===== src/rtl/connector_rr_arbiter.sv =====
// connector_rr_arbiter
//   Merges three DATA_W-bit connector streams onto one shared output channel.
//   Each port feeds a FIFO_DEPTH-entry FIFO. A round-robin arbiter drains the
//   FIFOs into a registered output stage with a valid/ready handshake.
//
// Ports
//   clk, rst            : clock, synchronous active-high reset
//   in_valid[2:0]       : per-port push request
//   in_data_0/1/2       : per-port push data
//   in_ready[2:0]       : per-port FIFO not full (forced low during reset)
//   freeze              : blocks new loads into the output stage
//   out_valid/out_data/out_port : output word, its source port
//   out_ready           : downstream accept
//   fifo_level_0/1/2    : per-port FIFO occupancy
//   grant_cnt_0/1/2     : words forwarded per port since reset (wrapping)
module connector_rr_arbiter #(
  parameter int DATA_W     = 8,
  parameter int FIFO_DEPTH = 4,
  parameter int CNT_W      = 16,
  localparam int PTR_W     = $clog2(FIFO_DEPTH),
  localparam int LVL_W     = PTR_W + 1
) (
  input  logic              clk,
  input  logic              rst,
  input  logic [2:0]        in_valid,
  input  logic [DATA_W-1:0] in_data_0,
  input  logic [DATA_W-1:0] in_data_1,
  input  logic [DATA_W-1:0] in_data_2,
  output logic [2:0]        in_ready,
  input  logic              freeze,
  output logic              out_valid,
  output logic [DATA_W-1:0] out_data,
  output logic [1:0]        out_port,
  input  logic              out_ready,
  output logic [LVL_W-1:0]  fifo_level_0,
  output logic [LVL_W-1:0]  fifo_level_1,
  output logic [LVL_W-1:0]  fifo_level_2,
  output logic [CNT_W-1:0]  grant_cnt_0,
  output logic [CNT_W-1:0]  grant_cnt_1,
  output logic [CNT_W-1:0]  grant_cnt_2
);

  // Round-robin pick: search (last+1)%3, (last+2)%3, then last itself.
  function automatic logic [1:0] rr_pick(input logic [1:0] last, input logic [2:0] req);
    logic [1:0] c0, c1, c2;
    case (last)
      2'd0:    begin c0 = 2'd1; c1 = 2'd2; c2 = 2'd0; end
      2'd1:    begin c0 = 2'd2; c1 = 2'd0; c2 = 2'd1; end
      default: begin c0 = 2'd0; c1 = 2'd1; c2 = 2'd2; end
    endcase
    if (req[c0])      rr_pick = c0;
    else if (req[c1]) rr_pick = c1;
    else              rr_pick = c2;
  endfunction

  logic [DATA_W-1:0] mem_q    [3][FIFO_DEPTH];
  logic [PTR_W-1:0]  wr_ptr_q [3];
  logic [PTR_W-1:0]  rd_ptr_q [3];
  logic [LVL_W-1:0]  level_q  [3];
  logic [CNT_W-1:0]  cnt_q    [3];
  logic [1:0]        last_grant_q, last_grant_d;
  logic              out_valid_q, out_valid_d;
  logic [DATA_W-1:0] out_data_q, out_data_d;
  logic [1:0]        out_port_q, out_port_d;

  logic [DATA_W-1:0] in_data_a [3];
  logic [DATA_W-1:0] head      [3];
  logic [2:0]        nonempty;
  logic [2:0]        push;
  logic [2:0]        pop;
  logic              slot_free;
  logic              load;
  logic [1:0]        winner;

  assign in_data_a[0] = in_data_0;
  assign in_data_a[1] = in_data_1;
  assign in_data_a[2] = in_data_2;

  always_comb begin
    for (int i = 0; i < 3; i++) begin
      head[i]     = mem_q[i][rd_ptr_q[i]];
      nonempty[i] = (level_q[i] != '0);
      // A full FIFO refuses a push even when it is popped in the same cycle.
      in_ready[i] = !rst && (level_q[i] != LVL_W'(FIFO_DEPTH));
      push[i]     = in_valid[i] && in_ready[i];
    end
  end

  // Stage boundary: FIFO heads -> output register.
  always_comb begin
    slot_free    = !out_valid_q || out_ready;
    load         = slot_free && !freeze && (|nonempty);
    winner       = rr_pick(last_grant_q, nonempty);
    pop          = 3'b000;
    out_valid_d  = out_valid_q;
    out_data_d   = out_data_q;
    out_port_d   = out_port_q;
    last_grant_d = last_grant_q;
    if (load) begin
      pop[winner]  = 1'b1;
      out_valid_d  = 1'b1;
      out_data_d   = head[winner];
      out_port_d   = winner;
      last_grant_d = winner;
    end else if (slot_free) begin
      // Word consumed (or slot already empty) and nothing to load: data/port hold.
      out_valid_d = 1'b0;
    end
  end

  // FIFO storage carries no reset; occupancy is tracked by the control state.
  always_ff @(posedge clk) begin
    for (int i = 0; i < 3; i++) begin
      if (push[i]) mem_q[i][wr_ptr_q[i]] <= in_data_a[i];
    end
  end

  always_ff @(posedge clk) begin
    if (rst) begin
      for (int i = 0; i < 3; i++) begin
        wr_ptr_q[i] <= '0;
        rd_ptr_q[i] <= '0;
        level_q[i]  <= '0;
        cnt_q[i]    <= '0;
      end
      last_grant_q <= 2'd2;
      out_valid_q  <= 1'b0;
      out_data_q   <= '0;
      out_port_q   <= 2'd0;
    end else begin
      for (int i = 0; i < 3; i++) begin
        if (push[i]) wr_ptr_q[i] <= wr_ptr_q[i] + PTR_W'(1);
        if (pop[i]) begin
          rd_ptr_q[i] <= rd_ptr_q[i] + PTR_W'(1);
          cnt_q[i]    <= cnt_q[i] + CNT_W'(1);
        end
        case ({push[i], pop[i]})
          2'b10:   level_q[i] <= level_q[i] + LVL_W'(1);
          2'b01:   level_q[i] <= level_q[i] - LVL_W'(1);
          default: level_q[i] <= level_q[i];
        endcase
      end
      last_grant_q <= last_grant_d;
      out_valid_q  <= out_valid_d;
      out_data_q   <= out_data_d;
      out_port_q   <= out_port_d;
    end
  end

  assign out_valid    = out_valid_q;
  assign out_data     = out_data_q;
  assign out_port     = out_port_q;
  assign fifo_level_0 = level_q[0];
  assign fifo_level_1 = level_q[1];
  assign fifo_level_2 = level_q[2];
  assign grant_cnt_0  = cnt_q[0];
  assign grant_cnt_1  = cnt_q[1];
  assign grant_cnt_2  = cnt_q[2];

endmodule

===== config.mk =====
export PLATFORM = asap7
export DESIGN_NAME = connector_rr_arbiter
export DESIGN_NICKNAME = d
export VERILOG_FILES = /design/src/rtl/connector_rr_arbiter.sv
export SDC_FILE = /design/constraint.sdc
export NUM_CORES = 1
export LEC_CHECK = 0
export BUFFER_PORTS_ARGS = -buffer_cell BUFx2_ASAP7_75t_R
export CAP_MARGIN = 20
export CORE_MARGIN = 1
export CORE_UTILIZATION = 60
export CORNER = BC
export CTS_BUF_LIST = BUFx8_ASAP7_75t_R
export CTS_CLUSTER_DIAMETER = 25
export CTS_CLUSTER_SIZE = 24
export DETAILED_ROUTE_END_ITERATION = 12
export GPL_ROUTABILITY_DRIVEN = 0
export HOLD_SLACK_MARGIN = 12.0
export PLACE_DENSITY = 0.83
export SLEW_MARGIN = 30
export SYNTH_ARGS = -nofsm -noshare
export SYNTH_HDL_FRONTEND = slang
export SYNTH_SLANG_ARGS = --single-unit

===== constraint.sdc =====
# times in ps, capacitances in fF
create_clock -name clk -period 610 [get_ports clk]
set_input_delay 61 -clock clk [delete_from_list [all_inputs] [get_ports clk]]
set_output_delay 61 -clock clk [all_outputs]
set_load 1 [all_outputs]

Word level (Yosys, flattened, before mapping) --
Memory sizes are Yosys's and may differ from the RTL's. Index checks and enable logic that the tools add are counted.
Storage, ports and cells: bits in writable memories 165, logic and storage cells 198, memories 5, memory bits (read-only) 0, flip-flop bits (word level) 13, input bits 31, latch bits 0
Memories:
- mem_q | depth 3, width 32, read ports 3, clocked after Yosys merged registers in 0, write ports 3, line 56 | logic [DATA_W-1:0] mem_q [3][FIFO_DEPTH];
- cnt_q | depth 3, width 16, read ports 3, clocked after Yosys merged registers in 0, write ports 3, line 60 | logic [CNT_W-1:0] cnt_q [3];
- level_q | depth 3, width 3, read ports 3, clocked after Yosys merged registers in 0, write ports 3, line 59 | logic [LVL_W-1:0] level_q [3];
- rd_ptr_q | depth 3, width 2, read ports 3, clocked after Yosys merged registers in 0, write ports 3, line 58 | logic [PTR_W-1:0] rd_ptr_q [3];
- wr_ptr_q | depth 3, width 2, read ports 3, clocked after Yosys merged registers in 0, write ports 3, line 57 | logic [PTR_W-1:0] wr_ptr_q [3];
Cells by class: div/mod/pow operators 0, $lt $le $gt $ge 14, bitwise operators 25, shifts and indexed selects 0, $add $sub $neg 15, muxes and demuxes 100, equality and inequality tests 10, multipliers 0, reduce and logical (&&, ||, !) cells 25
Operators by type and width (count):
- $mux W32 | 3
- $mux W8 | 11
- $bmux W8 S2 | 4
- $mux W1 | 52
- $add A16 B1 Y16 const B | 3
- $demux W8 S2 | 3
- $mux W16 | 3
- $mux W3 | 10
- $ge A3 B3 Y1 const B | 7
- $not A2 Y3 | 7
- $or A1 B1 Y1 | 18
- $mux W2 | 8
- $add A2 B1 Y2 const B | 6
- $logic_and A1 B1 Y1 | 12
- $pmux W2 S2 | 3
- $add A3 B1 Y3 const B | 3
- $lt A2 B3 Y1 const B | 3
- $lt A3 B1 Y1 const B | 3
- $ne A3 B3 Y1 const B | 3
- $reduce_bool A3 Y1 | 3
- $sub A3 B1 Y3 const B | 3
- $eq A2 B1 Y1 const B | 4
- $eq A2 B2 Y1 const B | 3
- $reduce_or A2 Y1 | 3
- other kinds (8) | 11

Longest topological paths before layout --
Gate-level depths: netlist of the first run.
depth in word-level cells 18, mapped depth 10, depth with buffers taken out 6

Least setup slack after synthesis of the first run --
Ideal clock, no wire load.
path kind input -> register, start input port rst, end memory mem_q[0][55] in the netlist's numbering, setup slack 381.1 ps, buffers on the path 3, stages 9, data arrival time 213.8 ps, library setup time 15.0 ps, cells stage by stage INVx1 > OA211x2 > BUFx3 > INVx1 > OR3x1 > BUFx3 > BUFx4f > NAND2x1 > OA21x2
RTL lines:
- start: declaration | line 24 | input logic rst,
- end: declaration | line 56

==> results of run 1 <==
sequential cells by signal, indices dropped and copies added (netlist names):
register and count:
rd_ptr_q 6, out_valid 1, level_q 9, cnt_q 48, out_data 8, last_grant_q 2
out_port 1, wr_ptr_q 6, mem_q 96
worst paths after layout:
path,cells past startpoint,to,start,slack (ps)
worst max-delay path,7,mem_q[0][80],rst,287
worst min-delay path,2,mem_q[0][21],in_data_0[5],26
worst max register to register,6,cnt_q[0][24],level_q[1][0],346
worst min register to register,1,out_port[1],out_port[1],36
routing by layer:
| layer | wire [um] | GRT usage [%] | vias up |
|---|---|---|---|
| M7 | 0 | 0 | - |
| M6 | 0 | 0 | 0 |
| M5 | 67 | 2.48 | 0 |
| M4 | 181 | 2.88 | 76 |
| M3 | 999 | 18.7 | 383 |
| M2 | 838 | 22.6 | 4461 |
| M1 | - | - | 3409 |
cell usage in the layout (no fill, tap or decap), drive strengths merged, types with 2 or more instances in the layout:
cell type	Yosys	routed
BUF	63	124
OR2	20	20
AO221	2	2
NAND2	83	83
OR4	16	16
AND4	3	3
NOR2	110	110
NOR3	3	3
INV	130	143
OA211	50	50
AO32	8	8
AND2	26	26
AOI21	9	9
AO21	110	110
OR5	8	8
NAND3	2	2
OAI21	21	21
DFFHQN	177	177
AND3	53	53
XNOR2	22	22
OA21	23	23
OR3	56	56
cell type report:
class	instances	area [sq um]	share of cell area, %
Multi-Input combinational cell	630	61.7	45.9
Sequential cell	177	51.6	38.4
Timing Repair Buffer	107	8.18	6.08
Inverter	130	5.69	4.23
Tap cell	104	3.03	2.25
Clock buffer	17	2.97	2.21
Clock inverter	14	1.34	0.997
logic make-up (layout without fill, tap and decap cells):
kind of cell	count (synthesis)	count (layout)	share of synthesized area (%)
AO/OA/AOI/OAI	227	227	18.7
XOR/XNOR	23	23	3.05
buffers and inverters	193	268	8.67
flip-flops	177	177	41.6
AND/OR/NAND/NOR	380	380	28.0
cell usage after synthesis, types with 12 or more instances:
library cell	n	area share, %
AND2x2	25	1.8
AND3x1	48	3.4
AO21x1	109	7.7
BUFx2	46	2.7
BUFx3	12	0.85
DFFHQNx1	177	42
INVx1	130	4.6
NAND2x1	83	5.8
NOR2x1	110	7.8
OA211x2	50	4.7
OA21x2	23	1.9
OAI21x1	21	2.0
OR2x2	19	1.3
OR3x1	54	3.8
OR4x1	12	0.99
XNOR2x2	15	1.9
power by group:
part / switching, W / internal [W]
clock network: 0.000167 / 0.000139
logic: 0.000321 / 0.000390
registers: 0.000146 / 0.000694
stage by stage:
stage	area [sq um]	utilization (%)
2_1_floorplan	124	-
3_3_place_gp	130	64.5
3_5_place_dp	130	64.5
4_1_cts	134	66.7
5_1_grt	135	67.0
6_report	135	67.0
==> metrics.txt, run 1 <==
Post-Syn Area per Cell=approximately 0.12 sq um; core box area=around 200 sq um; Tot GR Track Use=9.56%; sequential-to-total area share from yosys stat=41.6%; max_cap viols=0; Netlist cell types=41; largest net degree at the start of global routing=36; DR pass1 iterations=4; CTS clock-pin slew for the worst setup and hold paths=around 15 ps; # IOs=between 100 and 150; Peak Freq=around 3.1 GHz; Max VDD drop=~4500 uV; CP max stage cell=INVx1; vias per inst=between 7 and 8; DRT antenna net count=0; total power=0.00186 W; outcome=complete, no violations; Gate Count Post-Synth=1000; YS warnings=2; Iteration-0 DRC Markers=roughly 220; Rows=52; crit path max fanout=29; Setup-failing EPs final=0; WS Path Type=input pin to flop; Routed WL per cell=1.77 um; crit path DAT=364 ps; Die Span X=16.4 um; Top FF cell, synth=DFFHQNx1; Hold WS=about 26 ps; Cell Area, Synth=124 sq um; share of layout cells above drive strength 1=between 20 and 30%; H-tree levels=4; CTS tree=done; clock buffer depth=2; min Tclk post-route=between 300 and 400 ps; post-detail-place hpwl=~1500 um; Max Slew Vio Count=0; die area=268 sq um; Worst Path Buf+Inv=3; gr ovfl total=0; Least-Margin Pin Slew=216 ps; max_slew headroom=32.6%; CP Launch Type=input pin; TritonCTS sink count=between 150 and 200; Via Count=~8300; setup bufs post-CTS=0; dpl ws=~240 ps; RSZ-0062 raised after global routing=no; DRC viols=0; PostCTS Resize Cnt=0; Starting Density=61.8%; skew final=5.45 ps; Fill cells=about 1100; first-pass GRT wire length=about 3400 um; Final WS setup=approximately 290 ps; HP Class=input pin to flop; Hold Vio Cnt, Final=0; Worst setup EP type=flop; leakage power=84.1 nW; Crit path max-delay family=buffers and inverters; Cells after DPL=about 1100; CTS root buf=BUFx8; asr flop ratio synth=0%; Worst-Skew Late Latency=approximately 50 ps; Post-CTS Hold Fix Bufs=0; PwrDens=13800 nW/um^2; Die Height=about 16 um; flops & latches, synth=between 150 and 200; Antenna diodes=0; Final period util=around 53%; critical path's largest stage delay=about 67 ps; worst path required time=about 650 ps; Post-Route WL=2090 um; setup TNS=0 ps; syn nets=about 1000; layout net count=between 1000 and 1500; sequence of cells on the critical path=BUFx2, INVx1, BUFx3, OA211x2, AND3x1, NOR2x1, AO21x1; Area Growth Syn to Fin=8.42%; number of I/O port buffers=a little over 100; total CTS buffers=17; Post-Layout Cell Count=1179; vias in the first global route=roughly 7500
(Power assumes the default switching activity.)
==> inputs of run 2 (changes only) <==
clock period = 307 ps   (was 610 ps; I/O delays follow)
==> run 2 against run 1 <==
  * Power grew 99%
  * Setup slack lost 230 ps
  * Core utilization grew 1.9 points
  * Worst hold slack worse by 13 ps
  * Final cell count increased by 4.7%
  * Via count increased by 2.2%
  * First-iteration DRC count decreased by 15%
  * Die area did not move
  * Clock power up 100%
  * Clock skew shrank 2.0 ps
  * Sequential power increased by 95%
  * Non-clock buffer count up 56
  * Critical endpoint is now cnt_q[0][36]
==> metrics.txt, run 2 (synthesis gave the netlist of run 1 again) <==
Post-Route WL=2120 um (was 2090 um); PwrDens=26700 nW/um^2 (was 13800 nW/um^2); DRC viols=0 (unchanged); Area Growth Syn to Fin=11.4% (was 8.42%); P_int=0.00244 W (was 0.00122 W); NetSw=0.00126 W (was 0.000633 W); Max VDD drop=8980 uV (was 4540 uV); CTS tree=done (unchanged); max reg flops=96 (unchanged); commonest non-fill, non-tap cell in the layout=DFFHQNx1 (unchanged); DR WL M3=1040 um (was 999 um); Peak Freq=slightly below 4 GHz; leakage power=86.0 nW (was 84.1 nW); die area=268 sq um (unchanged); Cells after DPL=1150 (was 1144); Rows=52 (unchanged); skew final=3.45 ps (was 5.45 ps); share of layout cells above drive strength 1=30.6% (was 26.9%); # IOs=102 (unchanged); Max Slew Vio Count=0 (unchanged); CP Launch Type=flop (was input pin); Hold Vio Cnt, Final=0 (unchanged); DR pass1 iterations=3 (was 4); Worst-Skew Late Latency=49 ps (was 51 ps); Post-Layout Inst Area=138 sq um (was 135 sq um); gr ovfl total=0 (unchanged); Post-Layout Cell Count=1235 (was 1179); Tot GR Track Use=9.78% (was 9.56%); HP Class=input pin to flop (unchanged); vias per inst=6.89 (was 7.06); CTS clock-pin slew for the worst setup and hold paths=14 ps (was 15 ps); total CTS buffers=17 (unchanged); H-tree levels=4 (unchanged); Area after DPL=130 sq um (about the same); Antenna diodes=0 (unchanged); register area=51.6 sq um (unchanged); Die Span X=16.4 um (unchanged); Setup-failing EPs final=0 (unchanged); sw frac=34.0% (was 34.1%); Fill cells=1094 (was 1098); Die Height=16.4 um (unchanged); first-pass GRT wire length=3480 um (was 3380 um); max_slew headroom=64.3% (was 32.6%); Multi-input gate area=61.7 sq um (unchanged); Final period util=between 80% and 90%; Starting Density=61.8% (unchanged); Worst setup EP type=flop (unchanged); vias in the first global route=7779 (was 7543); setup TNS=0 ps (unchanged); max_cap viols=0 (unchanged); crit path DAT=294 ps (was 364 ps); WS Path Type=flop to flop (was input pin to flop); most frequent cells in the layout=DFFHQNx1 (177), BUFx2 (155), INVx1 (130), NOR2x1 (110), AO21x1 (109) (was DFFHQNx1 (177), INVx1 (131), NOR2x1 (110), AO21x1 (109), BUFx2 (101)); DRT antenna net count=0 (unchanged); layout net count=1150 (was 1094); clock buffer depth=2 (unchanged); DRT M2 WL=837 um (was 838 um); Routed WL per cell=1.72 um (was 1.77 um); worst path required time=347 ps (was 651 ps); core box area=201 sq um (unchanged); largest net degree at the start of global routing=36 (unchanged); outcome=complete, no violations (unchanged); setup bufs post-CTS=0 (unchanged); Clk network pwr share=16.8% (was 16.4%); part of the power in registers=44.4% (was 45.2%); final core occ=68.8% (was 67.0%); Least-Margin Pin Slew=114 ps (was 216 ps); CTS root buf=BUFx8 (unchanged); min Tclk post-route=between 200 and 300 ps; number of I/O port buffers=101 (unchanged); Via Count=8514 (was 8329); Iteration-0 DRC Markers=184 (was 216); M4 routed WL=178 um (was 181 um); crit path max fanout=19 (was 29); RSZ-0062 raised after global routing=no (unchanged); TritonCTS sink count=177 (unchanged); Comb power frac=38.8% (was 38.3%); post-detail-place hpwl=1490 um (about the same)
run 2: stage by stage:
stage | worst slack, ps | hold WS (ps) | power (W)
after floorplan | 85.6 | 34.3 | 0.00296
after global placement | 56.5 | 37.5 | 0.00307
after detailed placement | 51.2 | 37.4 | 0.00308
after CTS | 54.9 | 12.0 | 0.00370
after global routing | 46.4 | 12.3 | 0.00382
final | 53.2 | 13.7 | 0.00370
run 2: critical path, cell delays in order (launching register included):
cell and delay [ps]:
DFFHQNx1 53, AND3x4 32, OR3x1 28, AO21x1 54, OR5x1 45, NAND2x1 10
AND3x1 18
run 2: per-layer routing:
layer	global-route usage [%]	vias up	part of all wire (%)
M6	0	0	0
M7	0	-	0
M3	19.8	433	49
M1	-	3519	-
M4	2.83	71	8.4
M2	22.5	4491	39
M5	2.51	0	3.2
run 2: power by group through the flow:
stage / Sequential (W) / Combinational, W / Clock [W]
floorplan: 0.00162 / 0.00133 / 0
global placement: 0.00167 / 0.00140 / 0
detailed placement: 0.00167 / 0.00141 / 0
CTS: 0.00164 / 0.00143 / 0.000623
global route: 0.00166 / 0.00151 / 0.000648
finish: 0.00164 / 0.00144 / 0.000620
run 2: final cells by class:
| class | count | share of cell area (%) |
|---|---|---|
| Timing Repair Buffer | 163 | 8.68 |
| Sequential cell | 177 | 37.3 |
| Multi-Input combinational cell | 630 | 44.6 |
| Tap cell | 104 | 2.19 |
| Clock inverter | 13 | 0.780 |
| Inverter | 130 | 4.11 |
| Clock buffer | 18 | 2.28 |
run 2: final timing paths:
path	from	end	cells after the start	slack, ps
worst max register to register	level_q[2][2]	cnt_q[0][36]	6	53
worst max-delay path	level_q[2][2]	cnt_q[0][36]	6	53
worst min-delay path	in_data_2[0]	mem_q[0][88]	3	14
worst min register to register	out_port[1]	out_port[1]	1	38
run 2: repair_timing:
item,in CTS,in global routing
endpoints found under the hold margin,97,2
endpoints found under the setup margin,0,0
hold buffers,53,1
gates resized for setup,0,0
